### src/rtl/cordic_pkg.sv
// Shared definitions for the folded CORDIC engine.
//   state_e    : engine sequencing states
//   mode_e     : i_func decoding (ROT = rotation, anything nonzero = vectoring)
//   calc_pi_2  : round(pi/2 * 2^frac)
//   atan_val   : round(atan(2^-i) * 2^frac), elementary angle of micro-rotation i
//   PI_2       : pi/2 at the default angle format (15 fractional bits)
package cordic_pkg;

  typedef enum logic [1:0] {
    IDLE = 2'd0,
    PRE  = 2'd1,
    ITER = 2'd2,
    DONE = 2'd3
  } state_e;

  typedef enum logic {
    ROT = 1'b0,
    VEC = 1'b1
  } mode_e;

  localparam int ANGLE_FRAC_DEF = 15;

  // Elaboration-time only: callers use these to build constants and tables.
  function automatic int calc_pi_2(input int frac);
    return $rtoi(1.5707963267948966 * (2.0 ** frac) + 0.5);
  endfunction

  function automatic int atan_val(input int i, input int frac);
    return $rtoi($atan(2.0 ** (-i)) * (2.0 ** frac) + 0.5);
  endfunction

  localparam int PI_2 = calc_pi_2(ANGLE_FRAC_DEF);

endpackage

### src/rtl/cordic_iter_stage.sv
// One CORDIC micro-rotation, purely combinational. The shift amount and the
// elementary angle arrive at runtime so a single instance serves every
// iteration of the folded engine.
//   x, y, z       : current vector and angle accumulator (signed)
//   shift         : iteration index i (arithmetic right shift amount)
//   atan_i        : elementary angle for this iteration
//   vec           : 1 = vectoring (drive y to 0), 0 = rotation (drive z to 0)
//   x_nxt..z_nxt  : rotated values
module cordic_iter_stage #(
  parameter int DW = 18,
  parameter int SW = 4
) (
  input  logic signed [DW-1:0] x,
  input  logic signed [DW-1:0] y,
  input  logic signed [DW-1:0] z,
  input  logic        [SW-1:0] shift,
  input  logic signed [DW-1:0] atan_i,
  input  logic                 vec,
  output logic signed [DW-1:0] x_nxt,
  output logic signed [DW-1:0] y_nxt,
  output logic signed [DW-1:0] z_nxt
);

  logic signed [DW-1:0] xs, ys;
  logic                 neg;

  assign xs = x >>> shift;
  assign ys = y >>> shift;

  // Rotation follows the sign of the residual angle. In vectoring, x is kept
  // non-negative by the pre-rotation, so when x and y share a sign the vector
  // sits above the axis and must turn clockwise (the same step as a negative
  // residual angle) for y to converge on zero.
  assign neg = vec ? (x[DW-1] ~^ y[DW-1]) : z[DW-1];

  assign x_nxt = neg ? (x + ys) : (x - ys);
  assign y_nxt = neg ? (y - xs) : (y + xs);
  assign z_nxt = neg ? (z + atan_i) : (z - atan_i);

endmodule

### src/rtl/cordic_iter_engine.sv
// Folded CORDIC engine: one micro-rotation datapath reused NUM_ITER times per
// operand set, preceded by a quadrant pre-rotation covering the full +/-pi range.
// No gain compensation (outputs carry K ~= 1.64676).
//   i_clk, i_rst          : clock, asynchronous active-high reset
//   i_valid/o_ready       : operand handshake (accepts only in IDLE)
//   i_func, i_x, i_y, i_z : mode (0 rotation, nonzero vectoring) and operands
//   o_valid/i_ready       : result handshake (held in DONE until taken)
//   o_x, o_y, o_z         : registered results
// Accept edge to o_valid = NUM_ITER+1 cycles; initiation interval NUM_ITER+3.
module cordic_iter_engine
  import cordic_pkg::*;
#(
  parameter int NUM_ITER      = 12,
  parameter int FUNC_WIDTH    = 1,
  parameter int DATA_OP_WIDTH = 18,
  parameter int ANGLE_FRAC    = DATA_OP_WIDTH - 3
) (
  input  logic                     i_clk,
  input  logic                     i_rst,
  input  logic                     i_valid,
  output logic                     o_ready,
  input  logic [FUNC_WIDTH-1:0]    i_func,
  input  logic [DATA_OP_WIDTH-1:0] i_x,
  input  logic [DATA_OP_WIDTH-1:0] i_y,
  input  logic [DATA_OP_WIDTH-1:0] i_z,
  output logic                     o_valid,
  input  logic                     i_ready,
  output logic [DATA_OP_WIDTH-1:0] o_x,
  output logic [DATA_OP_WIDTH-1:0] o_y,
  output logic [DATA_OP_WIDTH-1:0] o_z
);

  localparam int DW = DATA_OP_WIDTH;
  localparam int CW = (NUM_ITER > 1) ? $clog2(NUM_ITER) : 1;
  localparam logic signed [DW-1:0] PI2 = DW'(calc_pi_2(ANGLE_FRAC));

  state_e                 state, state_nxt;
  logic [CW-1:0]          cnt;
  logic [FUNC_WIDTH-1:0]  func_q;
  logic signed [DW-1:0]   x_q, y_q, z_q;
  logic signed [DW-1:0]   px, py, pz;
  logic signed [DW-1:0]   x_nxt, y_nxt, z_nxt;
  logic signed [DW-1:0]   atan_tab [2**CW];
  logic                   is_vec, is_last;

  // Elementary angles, padded to a power of two so any counter value indexes.
  for (genvar g = 0; g < 2**CW; g++) begin : g_atan
    if (g < NUM_ITER) begin : g_val
      assign atan_tab[g] = DW'(atan_val(g, ANGLE_FRAC));
    end else begin : g_pad
      assign atan_tab[g] = '0;
    end
  end

  assign is_vec  = (func_q != FUNC_WIDTH'(ROT));
  assign is_last = (cnt == CW'(NUM_ITER - 1));

  cordic_iter_stage #(.DW(DW), .SW(CW)) u_stage (
    .x      (x_q),
    .y      (y_q),
    .z      (z_q),
    .shift  (cnt),
    .atan_i (atan_tab[cnt]),
    .vec    (is_vec),
    .x_nxt  (x_nxt),
    .y_nxt  (y_nxt),
    .z_nxt  (z_nxt)
  );

  // Quadrant pre-rotation by +/-pi/2 so the iterations only ever see
  // angles inside the CORDIC convergence range.
  always_comb begin
    px = x_q;
    py = y_q;
    pz = z_q;
    if (!is_vec) begin
      if (z_q > PI2) begin
        px = -y_q; py = x_q;  pz = z_q - PI2;
      end else if (z_q < -PI2) begin
        px = y_q;  py = -x_q; pz = z_q + PI2;
      end
    end else if (x_q[DW-1]) begin
      if (!y_q[DW-1]) begin
        px = y_q;  py = -x_q; pz = z_q + PI2;
      end else begin
        px = -y_q; py = x_q;  pz = z_q - PI2;
      end
    end
  end

  always_ff @(posedge i_clk or posedge i_rst) begin
    if (i_rst) state <= IDLE;
    else       state <= state_nxt;
  end

  always_comb begin
    state_nxt = state;
    o_ready   = 1'b0;
    o_valid   = 1'b0;
    case (state)
      IDLE: begin
        o_ready = 1'b1;
        if (i_valid) state_nxt = PRE;
      end
      PRE:  state_nxt = ITER;
      ITER: if (is_last) state_nxt = DONE;
      DONE: begin
        o_valid = 1'b1;
        if (i_ready) state_nxt = IDLE;
      end
      default: state_nxt = IDLE;
    endcase
  end

  always_ff @(posedge i_clk or posedge i_rst) begin
    if (i_rst) begin
      cnt    <= '0;
      func_q <= '0;
      x_q    <= '0;
      y_q    <= '0;
      z_q    <= '0;
      o_x    <= '0;
      o_y    <= '0;
      o_z    <= '0;
    end else begin
      case (state)
        IDLE: if (i_valid) begin
          func_q <= i_func;
          x_q    <= $signed(i_x);
          y_q    <= $signed(i_y);
          z_q    <= $signed(i_z);
        end
        PRE: begin
          x_q <= px;
          y_q <= py;
          z_q <= pz;
          cnt <= '0;
        end
        ITER: begin
          x_q <= x_nxt;
          y_q <= y_nxt;
          z_q <= z_nxt;
          cnt <= is_last ? '0 : cnt + CW'(1);
          if (is_last) begin
            o_x <= x_nxt;
            o_y <= y_nxt;
            o_z <= z_nxt;
          end
        end
        default: ;
      endcase
    end
  end

endmodule

### config.mk
export PLATFORM = ihp-sg13g2
export DESIGN_NAME = cordic_iter_engine
export DESIGN_NICKNAME = d
export VERILOG_FILES = /design/src/rtl/cordic_pkg.sv /design/src/rtl/cordic_iter_stage.sv /design/src/rtl/cordic_iter_engine.sv
export SDC_FILE = /design/constraint.sdc
export NUM_CORES = 1
export LEC_CHECK = 0
export ABC_AREA = 1
export BUFFER_PORTS_ARGS = -buffer_cell sg13g2_buf_2
export CAP_MARGIN = 15
export CORE_AREA = 35 35 238 241
export CTS_CLUSTER_DIAMETER = 40
export DETAILED_ROUTE_END_ITERATION = 16
export DIE_AREA = 0 0 273 276
export GPL_TIMING_DRIVEN = 0
export PLACE_DENSITY_LB_ADDON = 0.08
export SLEW_MARGIN = 10
export SYNTH_ARGS = -nofsm -noshare
export SYNTH_HDL_FRONTEND = slang
export SYNTH_SLANG_ARGS = --single-unit
### constraint.sdc
create_clock -name i_clk -period 7.61 [get_ports i_clk]
set_input_delay 2.283 -clock i_clk [delete_from_list [all_inputs] [get_ports i_clk]]
set_output_delay 2.283 -clock i_clk [all_outputs]
set_load 0.02 [all_outputs]
# Word level (Yosys, flattened, before mapping)
# Memory sizes are Yosys's and may differ from the RTL's.
# Index checks and enable logic that the tools add are counted.
[word_totals]
regBits = 115
romBits = 288
wordCells = 81
n_memories = 1
[op_classes]
addsub = 11
n_lt_le_gt_ge = 3
eq_ne = 9
shifts = 2
n_mux = 35
n_bitwise = 2
reduce_logical = 8
[memory_table]
columns = ["memory", "words", "width", "rd", "rd_clocked_by_memory_dff", "write_ports", "line", "source"]
rows = [
  ["(no name shown)", 16, 18, 1, 0, 0, "cordic_iter_engine.sv:63", ".atan_i (atan_tab[cnt]),"],
]
[op_table]
columns = ["op", "n"]
rows = [
  ["18-bit two-way mux", 23],
  ["18-bit one-hot mux with 3 select lines", 3],
  ["18-bit adder", 3],
  ["18-bit subtractor", 3],
  ["18-bit negator", 2],
  ["18-bit by 4-bit >>> shifter with 18-bit output", 2],
  ["18-bit by 17-bit adder with 18-bit output (second input constant)", 1],
  ["18-bit by 17-bit > comparator with 1-bit output (second input constant)", 1],
  ["18-bit by 17-bit < comparator with 1-bit output (second input constant)", 1],
  ["18-bit by 17-bit subtractor with 18-bit output (second input constant)", 1],
  ["2-bit one-hot mux with 4 select lines", 1],
  ["4-bit one-hot mux with 2 select lines", 1],
  ["2-bit two-way mux", 3],
  ["2-bit != test (second input constant)", 3],
  ["3-bit AND reduction", 2],
  ["5-bit >= comparator (second input constant)", 1],
  ["4-bit NOT with 5-bit output", 1],
  ["4-bit by 1-bit adder with 4-bit output (second input constant)", 1],
  ["2-bit == test (second input constant)", 2],
  ["4-bit == test (second input constant)", 1],
  ["4-bit two-way mux", 1],
  ["4-bit != test (second input constant)", 1],
  ["2-bit AND reduction", 2],
  ["4-bit AND reduction", 1],
  ["7 further kinds", 9],
]

# Longest topological paths before layout
# Gate-level depths: netlist of run 1.
[logic_depth]
ltp_word = 7
depth_mapped = 36
depth_no_buf = 34

# Modules after synthesis
# A second synthesis of run 1 with hierarchy kept.
[hier_totals]
hier_cells = 1680
hier_area_um2 = 20349.1
[modules_own_cells]
columns = ["module", "n_inst", "cells_per_inst", "area_per_inst_um2", "seq_area_each_um2"]
rows = [
  ["cordic_iter_engine", 1, 787, 12162.6, 5633.7],
  ["cordic_iter_stage", 1, 893, 8186.4, 0.0],
]

# Worst setup path after synthesis of run 1
# No wires, ideal clock.
[synth_timing]
kind = "input to register"
startpoint = "in i_valid"
endpoint = "reg y_q[17]"
setup_ps = 122
arrival_time_ps = 3031
required_ps = 7488
setup_slack_ps = 4457
path_stages = 9
n_path_buf = 2
cell_sequence = "nor3_1 nor2_1 nand2_1 inv_1 nand2_1 buf_1 buf_1 a221oi_1 a21oi_2"
[synth_between]
elab_chain_len = 2
[synth_lines]
columns = ["element", "line", "source"]
rows = [
  ["start, declared", "cordic_iter_engine.sv:20", "input logic i_valid,"],
  ["2-bit != test (no source line)", "--", ""],
  ["4-bit AND reduction (no source line)", "--", ""],
  ["end signal, assigned", "cordic_iter_engine.sv:130", "y_q <= $signed(i_y);"],
  ["end signal, assigned", "cordic_iter_engine.sv:135", "y_q <= py;"],
  ["end signal, assigned", "cordic_iter_engine.sv:141", "y_q <= y_nxt;"],
  ["end, declared", "cordic_iter_engine.sv:40", "logic signed [DW-1:0] x_q, y_q, z_q;"],
]
# Every way passes these cells.
# A chain may end at the register's enable or synchronous reset.

# Worst setup path in the final report of run 1
[layout_timing]
startpoint = "reg cnt[0]"
endpoint = "reg o_z[17]"
[layout_between]
elab_chain_len = 6
word_cells_on_any_way = 9
classes_between = "2 x add/sub; 1 x eq/ne; 3 x mux; 1 x bitwise; 1 x reduce/logical; 1 x memory"
[layout_lines]
columns = ["element", "line", "source"]
rows = [
  ["start, declared", "cordic_iter_engine.sv:38", "logic [CW-1:0] cnt;"],
  ["start signal, assigned", "cordic_iter_engine.sv:143", "cnt <= is_last ? '0 : cnt + CW'(1);"],
  ["4-bit NOT with 5-bit output (implied by the code)", "cordic_iter_engine.sv:63", ""],
  ["memory read 16 x 18 bit", "--", ""],
  ["18-bit two-way mux (implied by the code) (2 in a row)", "cordic_iter_engine.sv:63", ""],
  ["18-bit subtractor / 18-bit adder (equally long branches)", "cordic_iter_stage.sv:38", "assign z_nxt = neg ? (z + atan_i) : (z - atan_i);"],
  ["18-bit two-way mux", "cordic_iter_stage.sv:38", ""],
  ["end signal, assigned", "cordic_iter_engine.sv:147", "o_z <= z_nxt;"],
  ["end, declared", "cordic_iter_engine.sv:30", "output logic [DATA_OP_WIDTH-1:0] o_z"],
]
# Parallel ways exist; a longest one is shown, timed or not. The select of a mux whose other input is x is not followed.

==> impl_metrics.toml, run 1 <==
[run_status]
status = "finished, violations left"
violations = "fanout limit"

[route]
vias = 13090
count_of_unresolved_drc_violations_after_routing = 0
postRouteWirelength_mm = 68.39
first_iter_violations = 998
wl_metal2_mm = 27.68
post_drt_via_cell_ratio = 6.627
avgRoutedWirePerCell_um = 34.61
detailroute.wirelength.metal4_mm = 6.199
detailed_routing_iteration_count_for_the_pre_antenna_repair_pass = 5
antenna_left = 0
metal3_wirelength_mm = 33.88

[floorplanning]
floorplan.die_area_mm2 = 0.07535
ioPinCount = 115
coreArea_mm2 = 0.04058
row_count = 53
well_tap_count = 0
chipWidth_um = 273
die_h_um = 276
initial_core_util = 0.5009

[clocking]
clk_root_buffer_cell = "sg13g2_buf_8"
postCtsSetupBuffers = 0
cts-buffers-inserted = 49
worstSkewPairLatency_ns = 0.38
cts-resized-gates = 0
cts_buffer_depth = 3
tritoncts_num_sinks = 115
clkSlewWorstSetupHoldPaths_ns = 0.03
cts_h_tree_depth = 5
cts_tree = "built"
post_cts_hold_buffer_count = 0

[synthesis]
netlist.top_cell.by_area = "sg13g2_dfrbpq_1"
synth_area_per_cell_um2 = 11.91
synthDominantCellAreaShare = 0.2772
synth_sequential_area_ratio = 0.2772
library_cell_with_the_highest_instance_count_after_synthesis = "sg13g2_nand2_1"
post_synth_main_area_contributors = "sg13g2_dfrbpq_1, sg13g2_nand2_1, sg13g2_nand3_1, sg13g2_nor2_1, sg13g2_o21ai_1"
mux_cell_area_share_after_synthesis = 0.03214
yosys_warnings = 1
synth_commonest_cells = "sg13g2_nand2_1, sg13g2_inv_1, sg13g2_nand3_1, sg13g2_nor2_1, sg13g2_dfrbpq_1"
synthDistinctLibCells = 35
synth-simple-area-share = 0.3360
postSynth.topFlopCell = "sg13g2_dfrbpq_1"
ys_ff_latch = 115
syn-cell-area_mm2 = 0.02033
synth_compound_gate_area_share = 0.1688
combinational_family_with_the_most_area_after_synthesis = "simple AND/OR/NAND/NOR gates"
mappedNetlistNets = 1766
postSynthCellCount = 1707
synth_xor_xnor_area_share = 0.06570

[global_route]
grt_pass1_wl_mm = 95.92
grt_usage = 0.1155
globalRouteOverflowTotal = 0
number_of_antenna_violations_at_the_first_check_in_global_routing = 0
first_global_vias = 12430
grt_max_degree = 17

[worst_setup_path]
worstPathMaxFanout = 8
worst_setup_path_end_kind = "flop"
critPathSlowestCell = "sg13g2_buf_1"
cp_data_arrival_time_ns = 4.67
critical_path.most_common_cell = "sg13g2_nand3_1"
slowest_delay_ns = 0.37
startpoint_type = "flop"
cp_data_required_time_ns = 7.86
critical_path_class = "reg -> reg"

[finish]
drive_above_1_share = 0.1478
nNetsFinal = 2024
num_antenna_cells = 0
area_delta_synth_final_pct = 16.16

[timing]
tightestPinTransition_ns = 0.4702
max_clock_freq_mhz = 225.8
final_max_slew_viol_count = 0
grt_setup_unrepaired = "false"
max_fanout_violation_count = 1
finalWorstPathRequiredPeriod_ns = 4.428
slew_headroom = 0.8125
report.final.hold_viol_count = 0
fin_tns_setup_ns = 0
finClkSkew_ns = 0.01185
finalSetupViolCount = 0
period_share = 0.5819

[placed_design]
port-buffer-count = 114
hpwl_mm = 55.94
gp_routability_congestion = 0.5771

[hold_path]
worst_hold_path_type = "reg -> reg"

[job]
drv.max_cap_violation_count = 0
[flip-flops by register name (all words and copies together), names as in the netlist]
signal	cells
cnt	4
func_q	1
o_x	18
o_y	18
o_z	18
state	2
x_q	18
y_q	18
z_q	18
[per-layer routing]
| metal | track usage | share of wire |
|---|---|---|
| Metal2 | 0.2409 | 0.40 |
| Metal3 | 0.2113 | 0.50 |
| Metal4 | 0.009171 | 0.091 |
| Metal5 | 0.002809 | 0.0091 |
[worst paths after layout]
check	from	end	slack (ns)	cells past startpoint
max	cnt[0]	o_z[17]	3.18	32
min	o_x[3]	o_x[3]	0.29	2
min reg2reg	o_x[3]	o_x[3]	0.29	2
max in group asynchronous	i_rst	o_x[6]	4.51	5
max reg2reg	cnt[0]	o_z[17]	3.18	32
min in group asynchronous	i_rst	y_q[5]	2.49	3
[critical path: cells and delay by family, from the launching register on]
family | cells | cell delay (ns)
xor gates and xnor gates | 2 | 0.44
DFF | 1 | 0.21
and+or+nand+nor | 20 | 1.92
buffers and inverters | 7 | 1.35
AOI/OAI and AO/OA | 3 | 0.38
[cells by family (layout without fill, tap and decap cells)]
logic type      Yosys count  after routing
buf+inv                 305            574
xor+xnor                 92             92
compound gates          336            336
mux                      36             36
simple gates            823            823
flops                   115            115
[cells in the final DEF (no fill, tap or decap), types with 27 or more instances in the layout]
cell type        synthesis  final
sg13g2_a21oi_1         107    107
sg13g2_a221oi_1         36     36
sg13g2_a22oi_1          63     63
sg13g2_buf_1            78    171
sg13g2_buf_2            25    139
sg13g2_buf_8            13     46
sg13g2_dfrbpq_1        115    115
sg13g2_inv_1           175    188
sg13g2_mux2_1           36     36
sg13g2_nand2_1         326    326
sg13g2_nand2_2          54     54
sg13g2_nand2b_1         35     35
sg13g2_nand3_1         155    155
sg13g2_nor2_1          149    149
sg13g2_nor2b_1          40     40
sg13g2_o21ai_1         113    113
sg13g2_xnor2_1          65     65
sg13g2_xor2_1           27     27
[stage by stage]
stage	instance area, um2	utilization	setup slack [ns]	hold WS, ns	std cells
floorplan	20330	-	3.147	0.3024	1707
CTS	23610	0.5818	3.314	0.2885	1976
detailed placement	22040	0.5430	3.333	0.2801	1914
global route	23610	0.5818	2.910	0.2951	1976
global placement	21360	0.5264	2.104	0.2814	1821
finish	23610	0.5818	3.182	0.2855	1976
[layout make-up]
class	instances	area [um2]
buffer	125	1415
clock buffer	49	1504
clock inverter	13	70.76
fill	2399	16970
inverter	180	1027
multi-input combinational	1287	12250
sequential	115	5634
timing repair buffer	207	1709
Power of run 1 is left out: the tool's default activity adds up to more than one toggle a clock period on the data nets, which glitch-free logic cannot reach.
==> run 2: changes to the inputs <==
Settings changed: ABC_AREA 1 to 0, CORE_AREA 35 35 238 241 to 35 35 260 263, DIE_AREA 0 0 273 276 to 0 0 295 298.
Clock period 7.61 ns to 4.1 ns, I/O delays scaled along.
==> impl_metrics.toml, run 2 <==
[finish]
area_delta_synth_final_pct = 17.19
nNetsFinal = 2381
layout.cells.most_common_list = "sg13g2_buf_1, sg13g2_o21ai_1, sg13g2_nand2_1, sg13g2_buf_2, sg13g2_nor2_1"
layoutNonFillerInstCount = 2333
layout.core_utilization = 0.5833
mostFrequentLayoutCell = "sg13g2_buf_1"
drive_above_1_share = 0.1333
num_antenna_cells = 0

[synthesis]
synth_commonest_cells = "sg13g2_o21ai_1, sg13g2_nand2_1, sg13g2_nor2_1, sg13g2_buf_1, sg13g2_a21oi_1"
mappedNetlistNets = 2019
synthDominantCellAreaShare = 0.2259
postSynth.topFlopCell = "sg13g2_dfrbpq_1"
netlist.top_cell.by_area = "sg13g2_dfrbpq_1"
yosys_warnings = 1
post_synth_main_area_contributors = "sg13g2_dfrbpq_1, sg13g2_o21ai_1, sg13g2_xnor2_1, sg13g2_nand2_1, sg13g2_mux4_1"
synth_sequential_area_ratio = 0.2259
library_cell_with_the_highest_instance_count_after_synthesis = "sg13g2_o21ai_1"
postSynthCellCount = 1960
ys_ff_latch = 115
syn-cell-area_mm2 = 0.02494
synth_area_per_cell_um2 = 12.72
synthDistinctLibCells = 37

[timing]
max_clock_freq_mhz = 255.4
slew_headroom = 0.7805
finalSetupViolCount = 0
finalWorstPathRequiredPeriod_ns = 3.915
final_critical_path_setup_slack_ns = 0.1851
fin_tns_setup_ns = 0
finClkSkew_ns = 0.01363
final_max_slew_viol_count = 0
tightestPinTransition_ns = 0.5503
report.final.hold_viol_count = 0
period_share = 0.9549
max_fanout_violation_count = 1
grt_setup_unrepaired = "false"

[worst_setup_path]
critPathSlowestCell = "sg13g2_o21ai_1"
critical_path_class = "reg -> reg"
cell_by_cell_trace_of_the_critical_path = "buf_4 > inv_1 > buf_2 > buf_2 > buf_2 > buf_1 > buf_2 > buf_1 > buf_1 > buf_1 > o21ai_1 > nor2_1 > nor2_1 > nand2b_1 > nor4_2 > nor4_2 > buf_2 > nor3_1 > nor4_1 > a21o_1 > a21o_1 > mux2_2 > xor2_1 > o21ai_1"
r2r-start = "cnt[3]"
startpoint_type = "flop"
cp-startpoint = "cnt[3]"
slowest_delay_ns = 0.26
critical_path.most_common_cell = "sg13g2_buf_2"
cp_data_required_time_ns = 4.35
endpoint = "o_z[17]"
cp_data_arrival_time_ns = 4.16
worstPathMaxFanout = 8
worst_setup_path_end_kind = "flop"
worst_r2r_path_depth = 24
r2r-end = "o_z[17]"
ff2ff_setup_slack_ns = 0.19

[clocking]
clkSlewWorstSetupHoldPaths_ns = 0.03
tritoncts_num_sinks = 115
cts_tree = "built"
cts-buffers-inserted = 49
cts_h_tree_depth = 5
worstSkewPairLatency_ns = 0.38
cts_buffer_depth = 3
clk_root_buffer_cell = "sg13g2_buf_8"

[placed_design]
numPlacedInstances = 2243
gp_routability_congestion = 0.5784
port-buffer-count = 113
dp_worst_setup_slack_ns = -0.7802
hpwl_mm = 76.41

[floorplanning]
floorplan.die_area_mm2 = 0.08791
chipWidth_um = 295
row_count = 59
initial_core_util = 0.4978
well_tap_count = 0
die_h_um = 298
ioPinCount = 115
coreArea_mm2 = 0.05010

[global_route]
first_global_vias = 15640
grt_usage = 0.1350
grt_max_degree = 17
number_of_antenna_violations_at_the_first_check_in_global_routing = 0
globalRouteOverflowTotal = 0
grt_pass1_wl_mm = 129.7

[route]
vias = 16800
postRouteWirelength_mm = 93.43
first_iter_violations = 1382
antenna_left = 0
post_drt_via_cell_ratio = 7.200
avgRoutedWirePerCell_um = 40.05
detailed_routing_iteration_count_for_the_pre_antenna_repair_pass = 5
count_of_unresolved_drc_violations_after_routing = 0

[run_status]
status = "finished, violations left"
violations = "fanout limit"

[job]
drv.max_cap_violation_count = 0

[hold_path]
worst_hold_path_type = "reg -> reg"
[run 2: changes by cell type in the layout (fill, tap and decap cells not counted), moves of 52 or more]
| cell | before | now |
|---|---|---|
| sg13g2_buf_1 | 171 | 336 |
| sg13g2_nand2_1 | 326 | 228 |
| sg13g2_nand3_1 | 155 | 55 |
| sg13g2_nand2_2 | 54 | 2 |
| sg13g2_o21ai_1 | 113 | 270 |
| sg13g2_inv_1 | 188 | 65 |
[run 2: worst min-delay path by stage]
stage               depth (start not counted)  slack [ns]       to    start
detailed placement                          2        0.27   o_x[6]   o_x[6]
floorplan                                   2        0.32  o_y[13]  o_y[13]
global route                                2        0.29   o_x[5]   o_x[5]
global placement                            2        0.27   o_x[1]   o_x[1]
CTS                                         2        0.28   o_x[1]   o_x[1]
finish                                      2        0.28   o_x[3]   o_x[3]
[run 2: cells by family (layout without fill, tap and decap cells)]
kind of cell              Yosys count  in the layout  synth area share
AOI/OAI and AO/OA                 525            525            0.2068
xor gates and xnor gates          150            150           0.08732
buffers and inverters             312            685            0.1125
DFF                               115            115            0.2259
muxes                             118            118            0.1195
and+or+nand+nor                   740            740            0.2480
[run 2: worst max-delay path, delay by kind of cell (launching register included)]
family	cells	cell delay [ns]
buffers and inverters	11	1.83
and+or+nand+nor	7	0.70
AOI/OAI and AO/OA	4	0.67
muxes	1	0.22
xor gates and xnor gates	1	0.22
DFF	1	0.17
[run 2: layer usage]
layer   global-route usage  vias to the layer above  wire length, um
Metal4             0.02960                      129            12940
Metal1                   -                     7563                -
Metal2              0.2910                     7738            37350
Metal3              0.2227                     1367            41470
Metal5            0.004684                        -             1665
[run 2: per-stage QoR]
step                      hold WS [ns]  cell area, um2
final                           0.2797           29220
after global routing            0.2945           29220
after CTS                       0.2817           28950
after detailed placement        0.2745           27200
after global placement          0.2708           25960
after floorplan                 0.3219           24940
[run 2: what timing repair did]
action / CTS / global route
endpoints found under the setup margin: 52 / 30
setup buffers: 13 / 15
hold buffers: 0 / 0
gates resized for setup: 25 / 33
pin swaps: 5 / 16
[run 2: layout make-up]
type | instances | area, um2
Inverter | 52 | 283.0
Multi-Input combinational cell | 1533 | 16590
Clock inverter | 13 | 70.76
Timing Repair Buffer | 311 | 2622
Buffer | 260 | 2524
Sequential cell | 115 | 5634
Clock buffer | 49 | 1504
Fill cell | 2844 | 20870
Power of run 2 is left out for the same reason.
==> run 3: changes to the inputs <==
Settings changed: CORE_AREA 35 35 260 263 to 35 35 258 261, DIE_AREA 0 0 295 298 to 0 0 293 296, SYNTH_HIERARCHICAL set to 1.
==> impl_metrics.toml, run 3 <==
[global_route]
grt_pass1_wl_mm = 117.2
first_global_vias = 14740
grt_usage = 0.1207
globalRouteOverflowTotal = 0
number_of_antenna_violations_at_the_first_check_in_global_routing = 0
grt_max_degree = 17

[floorplanning]
die_h_um = 296
initial_core_util = 0.4961
row_count = 59
floorplan.die_area_mm2 = 0.08673
ioPinCount = 115
well_tap_count = 0
chipWidth_um = 293
coreArea_mm2 = 0.04967

[synthesis]
synth_area_per_cell_um2 = 13.83
synthDistinctLibCells = 40
postSynth.topFlopCell = "sg13g2_dfrbpq_1"
yosys_warnings = 4
post_synth_main_area_contributors = "sg13g2_dfrbpq_1, sg13g2_mux2_1, sg13g2_xnor2_1, sg13g2_mux4_1, sg13g2_o21ai_1"
synth_commonest_cells = "sg13g2_mux2_1, sg13g2_nand2_1, sg13g2_o21ai_1, sg13g2_nor2_1, sg13g2_xnor2_1"
ys_ff_latch = 115
library_cell_with_the_highest_instance_count_after_synthesis = "sg13g2_mux2_1"
syn-cell-area_mm2 = 0.02464
synthDominantCellAreaShare = 0.2287
netlist.top_cell.by_area = "sg13g2_dfrbpq_1"
postSynthCellCount = 1782
synth_sequential_area_ratio = 0.2287

[clocking]
clkSlewWorstSetupHoldPaths_ns = 0.03
clk_root_buffer_cell = "sg13g2_buf_8"
worstSkewPairLatency_ns = 0.38
cts_h_tree_depth = 5
cts_tree = "built"
tritoncts_num_sinks = 115
cts-buffers-inserted = 49
cts_buffer_depth = 3

[timing]
finalSetupViolCount = 0
finClkSkew_ns = 0.01204
finalWorstPathRequiredPeriod_ns = 4.035
tightestPinTransition_ns = 0.6140
final_max_slew_viol_count = 0
report.final.hold_viol_count = 0
final_critical_path_setup_slack_ns = 0.06511
slew_headroom = 0.7551
max_clock_freq_mhz = 247.8
grt_setup_unrepaired = "true"
max_fanout_violation_count = 1
period_share = 0.9841

[finish]
layout.cells.most_common_list = "sg13g2_buf_1, sg13g2_buf_2, sg13g2_mux2_1, sg13g2_nand2_1, sg13g2_o21ai_1"
mostFrequentLayoutCell = "sg13g2_buf_1"
filler_cell_count = 2733
nNetsFinal = 2290
drive_above_1_share = 0.1677
num_antenna_cells = 0
area_delta_synth_final_pct = 22.27

[worst_setup_path]
worst_setup_path_end_kind = "flop"
critPathSlowestCell = "sg13g2_mux4_1"
cp_data_required_time_ns = 4.36
worstPathMaxFanout = 8
startpoint_type = "flop"
slowest_delay_ns = 0.25
critical_path_class = "reg -> reg"
cp_data_arrival_time_ns = 4.29

[route]
avgRoutedWirePerCell_um = 37.42
postRouteWirelength_mm = 83.89
count_of_unresolved_drc_violations_after_routing = 0
post_drt_via_cell_ratio = 7.045
antenna_left = 0
vias = 15800
first_iter_violations = 1263
detailed_routing_iteration_count_for_the_pre_antenna_repair_pass = 5

[run_status]
status = "finished, violations left"
violations = "fanout limit"

[placed_design]
dp_worst_setup_slack_ns = -0.8130
port-buffer-count = 113
gp_routability_congestion = 0.5291
hpwl_mm = 65.94

[job]
drv.max_cap_violation_count = 0

[hold_path]
worst_hold_path_type = "reg -> reg"
==> run 3: area by class of cell <==
class                      instances  area [um2]  share of cell area
clock inverter                    13       70.76            0.002349
tie                                8       58.06            0.001927
inverter                          66       372.0             0.01235
sequential                       115        5645              0.1874
multi-input combinational       1406       16850              0.5592
clock buffer                      49        1504             0.04993
timing repair buffer             401        3594              0.1193
buffer                           184        2036             0.06757
==> run 3: logic make-up after synthesis <==
family          count (synthesis)  synth area share
simple gates                  648            0.2318
compound gates                394            0.1677
buf+inv                       260           0.09699
mux                           204            0.1804
xor+xnor                      160           0.09426
flops                         115            0.2287
other cells                     1         0.0002946
==> run 3: what timing repair did <==
item / CTS / global route
setup endpoints to repair: 28 / 19
resized for setup: 52 / 101
pin swaps: 33 / 71
hold buffers: 0 / 0
setup buffers: 84 / 72
==> run 3: final timing paths <==
check	from	end	slack (ns)	depth (start not counted)
worst min register to register	z_q[0]	z_q[0]	0.30	2
worst max register to register	y_q[16]	x_q[17]	0.07	27
worst max-delay path	y_q[16]	x_q[17]	0.07	27
min in group asynchronous	i_rst	y_q[4]	1.25	2
worst min-delay path	z_q[0]	z_q[0]	0.30	2
max in group asynchronous	i_rst	y_q[17]	1.69	6
==> run 3: critical path, delay by kind of cell, from the launching register on <==
kind	cells	cell delay [ns]
multiplexers	5	0.80
flip-flops	1	0.22
AND/OR/NAND/NOR	9	1.13
buffers and inverters	5	0.65
AO/OA/AOI/OAI	8	1.13
==> run 3: through the flow <==
step | cells | hold WS, ns | utilization | cell area, um2 | setup TNS [ns]
final | 2242 | 0.2977 | 0.6065 | 30130 | 0
after global routing | 2242 | 0.3190 | 0.6065 | 30130 | -0.7300
after CTS | 2188 | 0.2968 | 0.5868 | 29150 | -0.006813
after detailed placement | 2042 | 0.2905 | 0.5382 | 26730 | -8.966
after global placement | 1902 | 0.2896 | 0.5177 | 25720 | -41.05
after floorplan | 1789 | 0.2710 | - | 24690 | 0
==> run 3: routing by layer <==
| metal | GRT usage | up-vias | wire length, um |
|---|---|---|---|
| Metal2 | 0.2670 | 7455 | 37190 |
| Metal4 | 0.01038 | 40 | 6866 |
| Metal1 | - | 7336 | - |
| Metal5 | 0.003723 | - | 780 |
| Metal3 | 0.2071 | 964 | 39060 |
Power of run 3 is left out for the same reason.
